**config.mk**
```make
export PLATFORM = asap7
export DESIGN_NAME = div_unit_seq
export DESIGN_NICKNAME = d
export VERILOG_FILES = /design/src/rtl/mips_pkg.sv /design/src/rtl/div_step.sv /design/src/rtl/div_unit_seq.sv
export SDC_FILE = /design/constraint.sdc
export NUM_CORES = 1
export LEC_CHECK = 0
export BUFFER_PORTS_ARGS = -buffer_cell BUFx4_ASAP7_75t_R
export CAP_MARGIN = 10
export CORE_MARGIN = 1
export CORE_UTILIZATION = 30
export CORNER = BC
export CTS_CLUSTER_SIZE = 8
export DETAILED_ROUTE_END_ITERATION = 7
export SYNTH_ARGS = -nofsm -noshare
export SYNTH_HDL_FRONTEND = slang
export SYNTH_SLANG_ARGS = --single-unit
```
**constraint.sdc**
```tcl
# times in ps, capacitances in fF
create_clock -name Clk -period 899 [get_ports Clk]
set_input_delay 179.8 -clock Clk [delete_from_list [all_inputs] [get_ports Clk]]
set_output_delay 179.8 -clock Clk [all_outputs]
set_load 2 [all_outputs]
```
**src/rtl/mips_pkg.sv**
```systemverilog
// Shared MIPS definitions: divider FSM encoding, divider width and the
// ALUControl codes the decoder emits for div/divu.
package mips_pkg;

    localparam int DIV_WIDTH = 32;

    typedef enum logic [2:0] {
        IDLE = 3'd0,
        PREP = 3'd1,
        ITER = 3'd2,
        FIX  = 3'd3,
        DONE = 3'd4
    } div_state_t;

    localparam logic [3:0] ALU_DIV  = 4'b1010;
    localparam logic [3:0] ALU_DIVU = 4'b1011;

endpackage

```
**src/rtl/div_step.sv**
```systemverilog
// One restoring division step: shift the next dividend bit into the partial
// remainder, trial-subtract the divisor, keep the result if it did not borrow.
module div_step #(
    parameter int WIDTH = 32
) (
    input  logic [WIDTH-1:0] rem_in,
    input  logic [WIDTH-1:0] q_in,
    input  logic [WIDTH-1:0] divisor,
    output logic [WIDTH-1:0] rem_out,
    output logic [WIDTH-1:0] q_out
);

    logic [WIDTH:0] shifted;
    logic [WIDTH:0] diff;

    // The extra top bit keeps the shifted remainder exact; diff[WIDTH] is the borrow.
    assign shifted = {rem_in, q_in[WIDTH-1]};
    assign diff    = shifted - {1'b0, divisor};

    always_comb begin
        rem_out = shifted[WIDTH-1:0];
        q_out   = {q_in[WIDTH-2:0], 1'b0};
        if (!diff[WIDTH]) begin
            rem_out = diff[WIDTH-1:0];
            q_out   = {q_in[WIDTH-2:0], 1'b1};
        end
    end

endmodule

```
**src/rtl/div_unit_seq.sv**
```systemverilog
// Iterative restoring divider for div/divu: magnitudes in PREP, WIDTH
// shift/subtract steps in ITER, sign fix-up in FIX, HI/LO strobe in DONE.
module div_unit_seq
    import mips_pkg::*;
#(
    parameter int WIDTH = DIV_WIDTH,
    parameter int CNT_W = 6
) (
    input  logic             Clk,
    input  logic             Rst_n,
    input  logic             start,
    input  logic             is_signed,
    input  logic [WIDTH-1:0] A,
    input  logic [WIDTH-1:0] B,
    input  logic             flush,
    output logic             busy,
    output logic             stall,
    output logic             done,
    output logic [WIDTH-1:0] quotient,
    output logic [WIDTH-1:0] remainder,
    output logic             div_by_zero
);

    localparam logic [CNT_W-1:0] CNT_LAST = CNT_W'(WIDTH - 1);

    div_state_t       state_reg, state_next;
    logic [CNT_W-1:0] cnt_reg;
    logic [WIDTH-1:0] a_reg, b_reg;
    logic             sgn_reg;
    logic             neg_q_reg, neg_r_reg;
    logic [WIDTH-1:0] rem_reg, q_reg, dvs_reg;
    logic [WIDTH-1:0] quot_reg, remd_reg;
    logic             dbz_reg;

    logic             accept;
    logic             b_zero;
    logic [WIDTH-1:0] mag_a, mag_b;
    logic [WIDTH-1:0] step_rem, step_q;

    assign accept = start && !flush && (state_reg == IDLE || state_reg == DONE);
    assign b_zero = (b_reg == '0);
    assign mag_a  = (sgn_reg && a_reg[WIDTH-1]) ? -a_reg : a_reg;
    assign mag_b  = (sgn_reg && b_reg[WIDTH-1]) ? -b_reg : b_reg;

    div_step #(.WIDTH(WIDTH)) u_step (
        .rem_in  (rem_reg),
        .q_in    (q_reg),
        .divisor (dvs_reg),
        .rem_out (step_rem),
        .q_out   (step_q)
    );

    always_ff @(posedge Clk or negedge Rst_n) begin
        if (!Rst_n) begin
            state_reg <= IDLE;
        end else begin
            state_reg <= state_next;
        end
    end

    always_comb begin
        state_next = state_reg;
        if (flush) begin
            state_next = IDLE;
        end else begin
            case (state_reg)
                IDLE:    if (start) state_next = PREP;
                PREP:    state_next = b_zero ? DONE : ITER;
                ITER:    if (cnt_reg == CNT_LAST) state_next = FIX;
                FIX:     state_next = DONE;
                DONE:    state_next = start ? PREP : IDLE;
                default: state_next = IDLE;
            endcase
        end
    end

    always_ff @(posedge Clk or negedge Rst_n) begin
        if (!Rst_n) begin
            cnt_reg   <= '0;
            a_reg     <= '0;
            b_reg     <= '0;
            sgn_reg   <= 1'b0;
            neg_q_reg <= 1'b0;
            neg_r_reg <= 1'b0;
            rem_reg   <= '0;
            q_reg     <= '0;
            dvs_reg   <= '0;
            quot_reg  <= '0;
            remd_reg  <= '0;
            dbz_reg   <= 1'b0;
        end else if (accept) begin
            a_reg   <= A;
            b_reg   <= B;
            sgn_reg <= is_signed;
        end else if (!flush) begin
            case (state_reg)
                PREP: begin
                    neg_q_reg <= sgn_reg && (a_reg[WIDTH-1] ^ b_reg[WIDTH-1]);
                    neg_r_reg <= sgn_reg && a_reg[WIDTH-1];
                    rem_reg   <= '0;
                    q_reg     <= mag_a;
                    dvs_reg   <= mag_b;
                    cnt_reg   <= '0;
                    // Divide by zero completes here with the architectural fallback values.
                    if (b_zero) begin
                        quot_reg <= '1;
                        remd_reg <= a_reg;
                        dbz_reg  <= 1'b1;
                    end
                end
                ITER: begin
                    rem_reg <= step_rem;
                    q_reg   <= step_q;
                    cnt_reg <= cnt_reg + CNT_W'(1);
                end
                FIX: begin
                    quot_reg <= neg_q_reg ? -q_reg : q_reg;
                    remd_reg <= neg_r_reg ? -rem_reg : rem_reg;
                    dbz_reg  <= 1'b0;
                end
                default: ;
            endcase
        end
    end

    assign busy        = (state_reg == PREP) || (state_reg == ITER) || (state_reg == FIX);
    assign done        = (state_reg == DONE);
    assign stall       = busy || accept;
    assign quotient    = quot_reg;
    assign remainder   = remd_reg;
    assign div_by_zero = dbz_reg;

endmodule
```
# --- Yosys cells after proc, flatten, opt, wreduce, memory -nomap -nowiden ---
# Cells that the tools add are included.
classes:
  n_addsub: 6
  n_eq_ne: 8
  mux: 21
  bitwise: 3
  n_reduce_logical: 18
op_table:
  columns: ["op", "n"]
  rows:
  - ["$pmux 32 s2", 4]
  - ["$mux 32", 7]
  - ["$neg 32->32", 4]
  - ["$sub 33x32->33", 1]
  - ["$logic_not 32->1", 1]
  - ["$pmux 3 s5", 1]
  - ["$mux 3", 4]
  - ["$pmux 6 s2", 1]
  - ["$add 6x1->6 const B", 1]
  - ["$eq 3x2->1 const B", 2]
  - ["$eq 6x5->1 const B", 1]
  - ["$ne 3x3->1 const B", 2]
  - ["$reduce_and 3->1", 2]
  - ["$logic_and 1x1->1", 5]
  - ["$logic_or 1x1->1", 4]
  - ["$reduce_and 4->1", 1]
  - ["$reduce_bool 2->1", 2]
  - ["$eq 3x1->1 const B", 1]
  - ["$eq 3x3->1 const B", 1]
  - ["$logic_not 3->1", 1]
  - ["$mux 1", 3]
  - ["$ne 2x2->1 const B", 1]
  - ["$not 1->1", 2]
  - ["$pmux 1 s2", 1]
  - ["other kinds (3)", 3]
word_totals:
  register_bits: 237
  input_bits: 69
  out_inout_bits: 68
  wordCells: 69

# --- Longest topological paths before layout ---
# Gate-level depths: netlist (run 1).
logic_depth:
  word_depth: 5
  ltp_mapped: 14
  ltp_nobuf: 13

# --- Hierarchy ---
# From an unflattened synthesis (run 1), not the netlist that was laid out.
hier_totals:
  cells_unflattened: 1915
  area_unflattened_um2: 253.605
by_module_without_submodules:
  columns: ["module", "instances", "cells_per_inst", "area_each_um2", "seq_area_each_um2"]
  rows:
  - ["div_unit_seq", 1, 1431, 201.773, 89.842]
  - ["div_step", 1, 484, 51.832, 0.000]

# --- Worst setup path before layout (run 1) ---
# Ideal clock, no wire load.
synth_timing:
  path_type: "input -> output"
  startpoint: "in flush"
  endpoint: "out stall"
  arrival_ps: 273.2
  required_time_ps: 719.2
  setup_slack_ps: 446.0
  cell_stages: 5
  n_path_buf: 2
  path_cell_list: "INVx1 > AND4x1 > BUFx2 > BUFx2 > OR2x2"
synth_between:
  elab_chain_len: 4
synth_rtl:
  columns: ["item", "line", "rtl"]
  rows:
  - ["start, declared", "div_unit_seq.sv:15", "input logic flush,"]
  - ["$logic_not 1->1", null, null]
  - ["$logic_and 1x1->1 (2 in a row)", "div_unit_seq.sv:40", "assign accept = start && !flush && (state_reg == IDLE || state_reg == DONE);"]
  - ["$logic_or 1x1->1", "div_unit_seq.sv:128", "assign stall = busy || accept;"]
  - ["end, declared", "div_unit_seq.sv:17", "output logic stall,"]
# No other way between the ends.

# --- Worst setup path in the final report (run 1) ---
# Same ends and word-level chain as after synthesis.

==> results of run 1 <==
## worst min-delay path by stage
stage | end | slack (ps)
2_1_floorplan | quotient[17]$_DFFE_PN0P_ | 37
3_3_place_gp | quotient[21]$_DFFE_PN0P_ | 39
3_5_place_dp | quotient[17]$_DFFE_PN0P_ | 39
4_1_cts | quotient[17]$_DFFE_PN0P_ | 40
5_1_grt | quotient[17]$_DFFE_PN0P_ | 40
6_report | quotient[21]$_DFFE_PN0P_ | 39
## Yosys cell counts (5+ instances only)
library cell,count,area [µm²]
BUFx3,5,0.437
OAI21x1,27,3.15
NAND2x1,59,5.16
XNOR2x2,136,21.8
DFFASRHQNx1,237,89.8
INVx1,129,5.64
AND3x1,73,6.39
AND5x1,8,0.933
OR2x2,29,2.54
OR3x1,73,6.39
AOI21x1,61,7.12
AO221x1,11,1.60
BUFx6f,6,0.875
OA211x2,57,6.65
AO21x1,210,18.4
MAJx2,20,2.62
BUFx2,94,6.85
NOR2x1,110,9.62
AO22x1,8,1.05
AO32x1,37,4.32
AND4x1,23,2.35
OA21x2,74,7.55
XOR2x2,42,6.74
AND2x2,90,7.87
## stage by stage
step	worst slack [ps]	cells	area, µm²
3_3_place_gp	377	2185	256
6_report	376	2224	268
5_1_grt	372	2224	268
3_5_place_dp	376	2185	256
2_1_floorplan	446	1895	243
4_1_cts	376	2224	268
## report_power, final
group	total (mW)	switching, mW	internal, mW
registers	0.659	0.165	0.494
clock network	0.535	0.192	0.343
logic	0.745	0.293	0.452
total	1.94	0.649	1.29
## cell families (layout without fill, tap and decap cells)
kind of cell	after synthesis	after routing	synth area share, %
compound gates	505	505	22.8
other cells	1	237	0.0188
fa+ha+maj	21	21	1.21
xor+xnor	179	179	12.3
buf+inv	239	312	6.35
flops	237	237	38.6
simple gates	477	477	18.7
## per-layer routing
layer	share of wire [%]	wire length, µm	track usage (%)
M2	40	2180	17.4
M3	48	2600	14.2
M4	8.7	469	1.68
M5	3.0	161	1.61
M6	0	0	0
M7	0	0	0
## area by class of cell
type                            count  area [µm²]
Clock buffer                       36        10.7
Tap cell                          256        7.46
Multi-Input combinational cell   1182         128
Timing Repair Buffer              143        14.6
Sequential cell                   237        89.8
Clock inverter                      3        1.02
Tie cell                          237        10.4
Fill cell                        3564         498
Inverter                          130        5.72
==> flow_metrics.tcl, run 1 <==
set metrics [dict create \
    status "finished, final reports clean" \
    crit_chain "BUFx4, INVx1, AND4x2, OR2x2, BUFx4" \
    max_stage_delay_ps 65 \
    grt_pass1_wl_um 8240 \
    grtUsageTotal_pct 7.15 \
    vias 16400 \
    clockRootBuffer "BUFx8" \
    setup.worst_path.end "stall" \
    grt_max_degree 110 \
    tns_ps 0 \
    die_w_um 29.9 \
    via_per_inst 7.39 \
    hold_violations 0 \
    r2r-start "rem_reg[0]$_DFFE_PN0P_" \
    area_delta_synth_final_pct 15.0 \
    synth_seq_cells 237 \
    clock_path_buffers 3 \
    min_path_type "reg -> reg" \
    final_util_pct 35.0 \
    firstDrtPassIters 4 \
    hold_start "quotient[21]$_DFFE_PN0P_" \
    yosysWarnings 1 \
    worstReg2RegEnd "rem_reg[29]$_DFFE_PN0P_" \
    path_clk_slew_ps 7 \
    ys.flop_type "DFFASRHQNx1" \
    final.min_clock_period_ps 523 \
    drive_gt1_share_pct 32.9 \
    finalSetupViolCount 0 \
    slowest_stage "AND4x2" \
    num_antenna_cells 0 \
    fin_worst_skew_ps 6.92 \
    coreArea_um2 766 \
    tightest_slew_ps 237 \
    cp-end-kind "primary output" \
    power_density_mw_per_mm2 7230 \
    cp.arrival_ps 343 \
    postCtsResizedCells 0 \
    clock.fmax_mhz 1910 \
    worst-endpoint-required_ps 719 \
    numCtsBuffers 35 \
    synthesis.area_um2 233 \
    postCtsHoldBufs 0 \
    irDropWorstVdd_v 0.00214 \
    maxCapViolCount 0 \
    die_y_um 29.9 \
    start_util_pct 30.4 \
    io_buffers 136 \
    path_buf_inv 3 \
    p_leak_nw 156 \
    p_total_mw 1.94 \
    cts_setup_buffers 0 \
    rows 102 \
    async_flop_share_pct 100 \
    path_max_fanout 22 \
    antenna_left 0 \
    dp_hpwl_um 3960 \
    critPathKind "in -> out" \
    relSlewSlack_pct 26.1 \
    layout_common_cells "DFFASRHQNx1 (237), TIEHIx1 (237), AO21x1 (210), XNOR2x2 (136), BUFx4 (135)" \
    holdPathStages 1 \
    reg2regPathDepth 12 \
    gp_congestion 0.594 \
    min_period_over_period_pct 58.2 \
    dieArea_um2 892 \
    path_delay_family "simple AND/OR/NAND/NOR gates" \
    grt_remaining_overflow 0 \
    cts.sinks 237 \
    drv_slew 0 \
    cts_tree "done" \
    grt_pass1_vias 14700 \
    worstSetupStartpointType "input pin" \
    cp.depth 5 \
    wire_per_inst_um 2.43 \
    crit_top_cell "BUFx4" \
    hold_ws_ps 39.1 \
    drc 0 \
    avgSynthCellArea_um2 0.140 \
    synth.distinct_cells 46 \
    syn_inst 1659 \
    drtIter0Drc 386 \
    ios 137 \
    clk_latency_ps 71 \
    drt-total-wl_um 5410 \
    cts-htree-levels 2 \
    ys_seq_area_share_pct 38.6 \
    r2r_slack_ps 434 \
    rsz0062_at_grt "false" \
    crit_start "flush" \
    nets 2036 \
]
Note: power is estimated with default switching activity, not from simulation.
==> run 2: changes to the inputs <==
--- a/config.mk
+++ b/config.mk
@@ -5,6 +5,7 @@
 export SDC_FILE = /design/constraint.sdc
 export NUM_CORES = 1
 export LEC_CHECK = 0
+export ABC_AREA = 1
 export BUFFER_PORTS_ARGS = -buffer_cell BUFx4_ASAP7_75t_R
 export CAP_MARGIN = 10
 export CORE_MARGIN = 1
==> constraint.sdc (replaced) <==
# times in ps, capacitances in fF
create_clock -name Clk -period 520 [get_ports Clk]
set_input_delay 104 -clock Clk [delete_from_list [all_inputs] [get_ports Clk]]
set_output_delay 104 -clock Clk [all_outputs]
set_load 2 [all_outputs]
==> flow_metrics.tcl, run 2 <==
set metrics [dict create \
    status "finished, final reports clean" \
    drt-total-wl_um 6010 \
    cts-htree-levels 2 \
    synth.top_cells.by_count "INVx1 (266), NAND2x1 (256), DFFASRHQNx1 (237)" \
    combPwrFrac_pct 54.1 \
    syn_inst 2066 \
    vias 18300 \
    synth_compound_area_share_pct 25.7 \
    wire_per_inst_um 2.25 \
    synth-xor-area-share_pct 7.36 \
    die_w_um 31.5 \
    ys.flop_type "DFFASRHQNx1" \
    cts.sinks 237 \
    drive_gt1_share_pct 24.7 \
    synth_area_leaders "DFFASRHQNx1 (34%), OAI21x1 (9.3%), NAND2x1 (8.6%), NOR2x1 (7.5%), AO21x1 (5.6%)" \
    dp.cells 2632 \
    maxCapViolCount 0 \
    cts_setup_buffers 0 \
    hold_ws_ps 37.7 \
    yosysWarnings 1 \
    min_period_over_period_pct 78.0 \
    hold_violations 0 \
    grt_most_used_layer "M2" \
    clockRootBuffer "BUFx8" \
    grt_pass1_vias 16800 \
    place_area_um2 288 \
    worst-endpoint-required_ps 567 \
    path_clk_slew_ps 8 \
    synth.distinct_cells 41 \
    synth_top_area_share_pct 34.4 \
    drc 0 \
    worstSetupStartpointType "register" \
    ys_seq_area_share_pct 34.4 \
    synth_comb_area_leader "compound AO/OA/AOI/OAI gates" \
    r2r-start "q_reg[31]$_DFFE_PN0P_" \
    grtUsagem3_pct 13.8 \
    grtUsageTotal_pct 7.23 \
    rsz0062_at_grt "false" \
    coreArea_um2 868 \
    nets 2467 \
    avgSynthCellArea_um2 0.127 \
    grt_remaining_overflow 0 \
    m4_usage_pct 1.86 \
    grtUsagem2_pct 18.7 \
    cp-end-kind "register" \
    design_area_um2 299 \
    ios 137 \
    max_stage_delay_ps 50 \
    p_clk_share_pct 16.9 \
    grt_max_degree 109 \
    synth-adder-area-share_pct 0.128 \
    cts_tree "done" \
    power_density_mw_per_mm2 17600 \
    critPathKind "reg -> reg" \
    clock_path_buffers 3 \
    grt_pass1_wl_um 9310 \
    dp_hpwl_um 4680 \
    yosys.area.top_type "DFFASRHQNx1" \
    gp_congestion 0.585 \
    stdcell_count 2670 \
    fin_worst_skew_ps 7.68 \
    firstDrtPassIters 4 \
    drv_slew 0 \
    dieArea_um2 993 \
    via_per_inst 6.86 \
    numCtsBuffers 35 \
    postCtsHoldBufs 0 \
    power.internal_mw 3.10 \
    relSlewSlack_pct 44.2 \
    layout_common_cells "INVx1 (265), NAND2x1 (256), DFFASRHQNx1 (237), TIEHIx1 (237), NOR2x1 (225)" \
    antenna_left 0 \
    drtIter0Drc 314 \
    layout_commonest_cell "INVx1" \
    reg2regPathDepth 15 \
    io_buffers 136 \
    async_flop_share_pct 100 \
    postCtsResizedCells 0 \
    switching_share_pct 41.1 \
    irDropWorstVdd_v 0.00422 \
    finalSetupViolCount 0 \
    crit_chain "INVx1, OR2x2, FAx1, INVx1, NAND2x1, AOI21x1, INVx1, OAI21x1, NAND2x1, AOI21x1, OAI21x1, NAND2x2, BUFx3, AND2x2, OAI21x1" \
    slowest_stage "DFFASRHQNx1" \
    clock.fmax_mhz 2470 \
    worst_slack_ps 114 \
    min_path_type "in -> async" \
    synthSimpleGateAreaFrac_pct 24.9 \
    start_util_pct 30.1 \
    yosys.cell_count.top_type "INVx1" \
    area_delta_synth_final_pct 14.5 \
    tightest_slew_ps 179 \
    die_y_um 31.5 \
    p_leak_nw 169 \
    power_frac_seq_pct 28.9 \
    crit_start "q_reg[31]$_DFFE_PN0P_" \
    synth_seq_cells 237 \
    p_sw_mw 2.16 \
    path_max_fanout 29 \
    tns_ps 0 \
    num_antenna_cells 0 \
    cp.arrival_ps 453 \
    clk_latency_ps 68 \
    final.min_clock_period_ps 406 \
    synthesis.area_um2 261 \
    rows 109 \
    post-place-ws_ps 109 \
]
run 2: cell count changes after synthesis, moves of 73 or more:
cell,previous run,this run
OR3x1,73,0
XNOR2x2,136,44
OAI21x1,27,208
NAND2x1,59,256
INVx1,129,266
NOR2x1,110,225
run 2: layer usage:
metal  wire [µm]  part of all wire [%]
M7             0                     0
M4           502                   8.4
M2          2630                    44
M6             0                     0
M3          2770                    46
M5           103                   1.7
run 2: cells by family after synthesis:
kind of cell             Yosys count
AND/OR/NAND/NOR                  717
AO/OA/AOI/OAI                    622
buffers and inverters            367
flip-flops                       237
XOR/XNOR                         120
adder cells (fa/ha/maj)            2
other                              1
run 2: path summary, 6_finish.rpt:
path	end	slack, ps
min in group Clk	quotient[23]$_DFFE_PN0P_	38
worst max register to register	rem_reg[5]$_DFFE_PN0P_	114
worst min-delay path	remainder[25]$_DFFE_PN0P_	38
worst min register to register	quotient[23]$_DFFE_PN0P_	38
worst max-delay path	rem_reg[5]$_DFFE_PN0P_	114
max in group asynchronous	dvs_reg[8]$_DFFE_PN0P_	362
run 2: area by class of cell:
class / instances / area, µm²
Fill cell: 4072 / 569
Multi-Input combinational cell: 1461 / 152
Sequential cell: 237 / 89.8
Timing Repair Buffer: 156 / 16.2
Inverter: 269 / 11.9
Clock buffer: 36 / 10.7
Tie cell: 237 / 10.4
Tap cell: 273 / 7.96
Clock inverter: 1 / 0.146
run 2: power by group through the flow:
| stage | Sequential [mW] | Clock [mW] | Combinational (mW) |
|---|---|---|---|
| 2_1_floorplan | 1.41 | 0 | 2.47 |
| 6_report | 1.52 | 0.888 | 2.84 |
| 5_1_grt | 1.55 | 0.926 | 2.98 |
| 4_1_cts | 1.52 | 0.899 | 2.85 |
| 3_5_place_dp | 1.53 | 0 | 2.84 |
| 3_3_place_gp | 1.53 | 0 | 2.82 |
run 2: per-stage QoR:
| step | utilization [%] | power [mW] |
|---|---|---|
| global placement | 33.2 | 4.35 |
| CTS | 34.4 | 5.27 |
| finish | 34.5 | 5.25 |
| global route | 34.5 | 5.45 |
| floorplan | - | 3.88 |
| detailed placement | 33.2 | 4.37 |
run 2: worst max-delay path: cells and delay by family (launching register included):
| kind | cells | cell delay (ps) |
|---|---|---|
| AO/OA/AOI/OAI | 5 | 62 |
| buffers and inverters | 4 | 105 |
| flip-flops | 1 | 50 |
| adder cells (fa/ha/maj) | 1 | 21 |
| AND/OR/NAND/NOR | 5 | 118 |
==> run 3: changes to the inputs <==
==> constraint.sdc (replaced) <==
# times in ps, capacitances in fF
create_clock -name Clk -period 399 [get_ports Clk]
set_input_delay 79.8 -clock Clk [delete_from_list [all_inputs] [get_ports Clk]]
set_output_delay 79.8 -clock Clk [all_outputs]
set_load 2 [all_outputs]
==> flow_metrics.tcl, run 3 (same netlist as run 2, synthesis figures left out) <==
set metrics [dict create \
    path_clk_slew_ps 8 \
    die_w_um 31.5 \
    min_period_over_period_pct 94.9 \
    p_sw_mw 2.84 \
    m2_length_um 2670 \
    grtUsagem3_pct 14.0 \
    drtIter0Drc 401 \
    grt_most_used_layer "M2" \
    r2r_slack_ps 20 \
    clock_path_buffers 3 \
    stdcell_count 2680 \
    drt-total-wl_um 6100 \
    finalSetupViolCount 0 \
    drc 0 \
    worst-endpoint-required_ps 450 \
    via_per_inst 6.89 \
    tightest_slew_ps 311 \
    drive_gt1_share_pct 25.1 \
    die_y_um 31.5 \
    postCtsResizedCells 0 \
    worstSetupStartpointType "register" \
    postCtsHoldBufs 0 \
    num_antenna_cells 0 \
    switching_share_pct 41.0 \
    cts.sinks 237 \
    place_area_um2 289 \
    drv_slew 0 \
    grtUsageTotal_pct 7.37 \
    min_path_type "in -> async" \
    final_util_pct 34.7 \
    final.min_clock_period_ps 379 \
    start_util_pct 30.1 \
    nFillCells 4127 \
    maxCapViolCount 0 \
    tns_ps 0 \
    status "finished, final reports clean" \
    path_max_fanout 53 \
    clk_latency_ps 71 \
    rsz0062_at_grt "false" \
    layout_commonest_cell "INVx1" \
    ios 137 \
    firstDrtPassIters 4 \
    numCtsBuffers 35 \
    gp_congestion 0.577 \
    cp.arrival_ps 430 \
    clock.fmax_mhz 2640 \
    cts_setup_buffers 0 \
    wire_per_inst_um 2.28 \
    grt_max_degree 88 \
    p_clk_share_pct 17.6 \
    antenna_left 0 \
    coreArea_um2 868 \
    relSlewSlack_pct 2.68 \
    cts_tree "done" \
    clockRootBuffer "BUFx8" \
    vias 18500 \
    nets 2475 \
    grtUsagem2_pct 19.1 \
    m4_usage_pct 1.77 \
    grt_pass1_wl_um 9400 \
    io_buffers 136 \
    dp.cells 2641 \
    critPathKind "reg -> reg" \
    grt_pass1_vias 17100 \
    dp_hpwl_um 4820 \
    power_frac_seq_pct 28.4 \
    hold_ws_ps 16.5 \
    wl_m3_um 2800 \
    hold_violations 0 \
    cp-end-kind "register" \
    p_leak_nw 170 \
    dieArea_um2 993 \
    reg2regPathDepth 11 \
    irDropWorstVdd_v 0.00595 \
    power.internal_mw 4.09 \
    wl_m4_um 497 \
    rows 109 \
    area_delta_synth_final_pct 15.1 \
    design_area_um2 301 \
    layout_common_cells "INVx1 (265), NAND2x1 (256), DFFASRHQNx1 (237), TIEHIx1 (237), NOR2x1 (225)" \
    combPwrFrac_pct 54.0 \
    cts-htree-levels 2 \
    power_density_mw_per_mm2 23100 \
    fin_worst_skew_ps 8.55 \
    grt_remaining_overflow 0 \
]
==> run 3: cell types whose count changed in the layout (fill, tap and decap cells not counted) <==
cell        before  now
BUFx16f         31   32
BUFx3           14   20
BUFx6f           5    8
CKINVDCx16       0    1
INVx8            1    0
==> run 3: metrics by stage <==
stage / setup WS [ps] / power, mW
after floorplan: 116 / 5.06
after global placement: 53.5 / 5.70
after global routing: 14.5 / 7.19
after CTS: 43.7 / 6.95
after detailed placement: 48.4 / 5.72
final: 20.4 / 6.94
==> run 3: area by class of cell <==
| class | count | area, µm² | share of cell area [%] |
|---|---|---|---|
| Inverter | 269 | 11.9 | 3.94 |
| Tap cell | 273 | 7.96 | 2.65 |
| Multi-Input combinational cell | 1461 | 152 | 50.6 |
| Tie cell | 237 | 10.4 | 3.45 |
| Sequential cell | 237 | 89.8 | 29.9 |
| Clock buffer | 38 | 11.4 | 3.78 |
| Clock inverter | 1 | 0.437 | 0.145 |
| Timing Repair Buffer | 164 | 16.8 | 5.59 |
==> run 3: layer usage <==
metal	vias up	share of wire, %
M4	119	8.1
M6	0	0
M7	-	0
M1	7065	-
M5	0	2.1
M2	10400	44
M3	883	46
==> run 3: power by group through the flow <==
stage	Clock, mW	Combinational [mW]	Sequential [mW]
4_1_cts	1.23	3.75	1.97
6_report	1.22	3.75	1.97
3_5_place_dp	0	3.74	1.98
3_3_place_gp	0	3.72	1.98
5_1_grt	1.27	3.92	2.00
2_1_floorplan	0	3.22	1.84
==> run 3: worst paths after layout <==
path                                     startpoint                        end
min reg2reg                quotient[16]$_DFFE_PN0P_   quotient[16]$_DFFE_PN0P_
min                                           Rst_n  remainder[25]$_DFFE_PN0P_
max reg2reg                    b_reg[1]$_DFFE_PN0P_  remainder[23]$_DFFE_PN0P_
max in group asynchronous                     Rst_n    quotient[5]$_DFFE_PN0P_
min in group Clk                              A[31]      a_reg[31]$_DFFE_PN0P_
max                            b_reg[1]$_DFFE_PN0P_  remainder[23]$_DFFE_PN0P_
==> run 3: worst max-delay path: stages, from the launching register on <==
cell and delay, ps:
DFFASRHQNx1 53, NAND2x2 19, NOR2x2 16, NAND2x1 17, NOR2x1 18, AND3x1 18, AND2x2 19, AOI21x1 40
NOR2x2 28, BUFx6f 29, OA21x2 35, AOI21x1 9
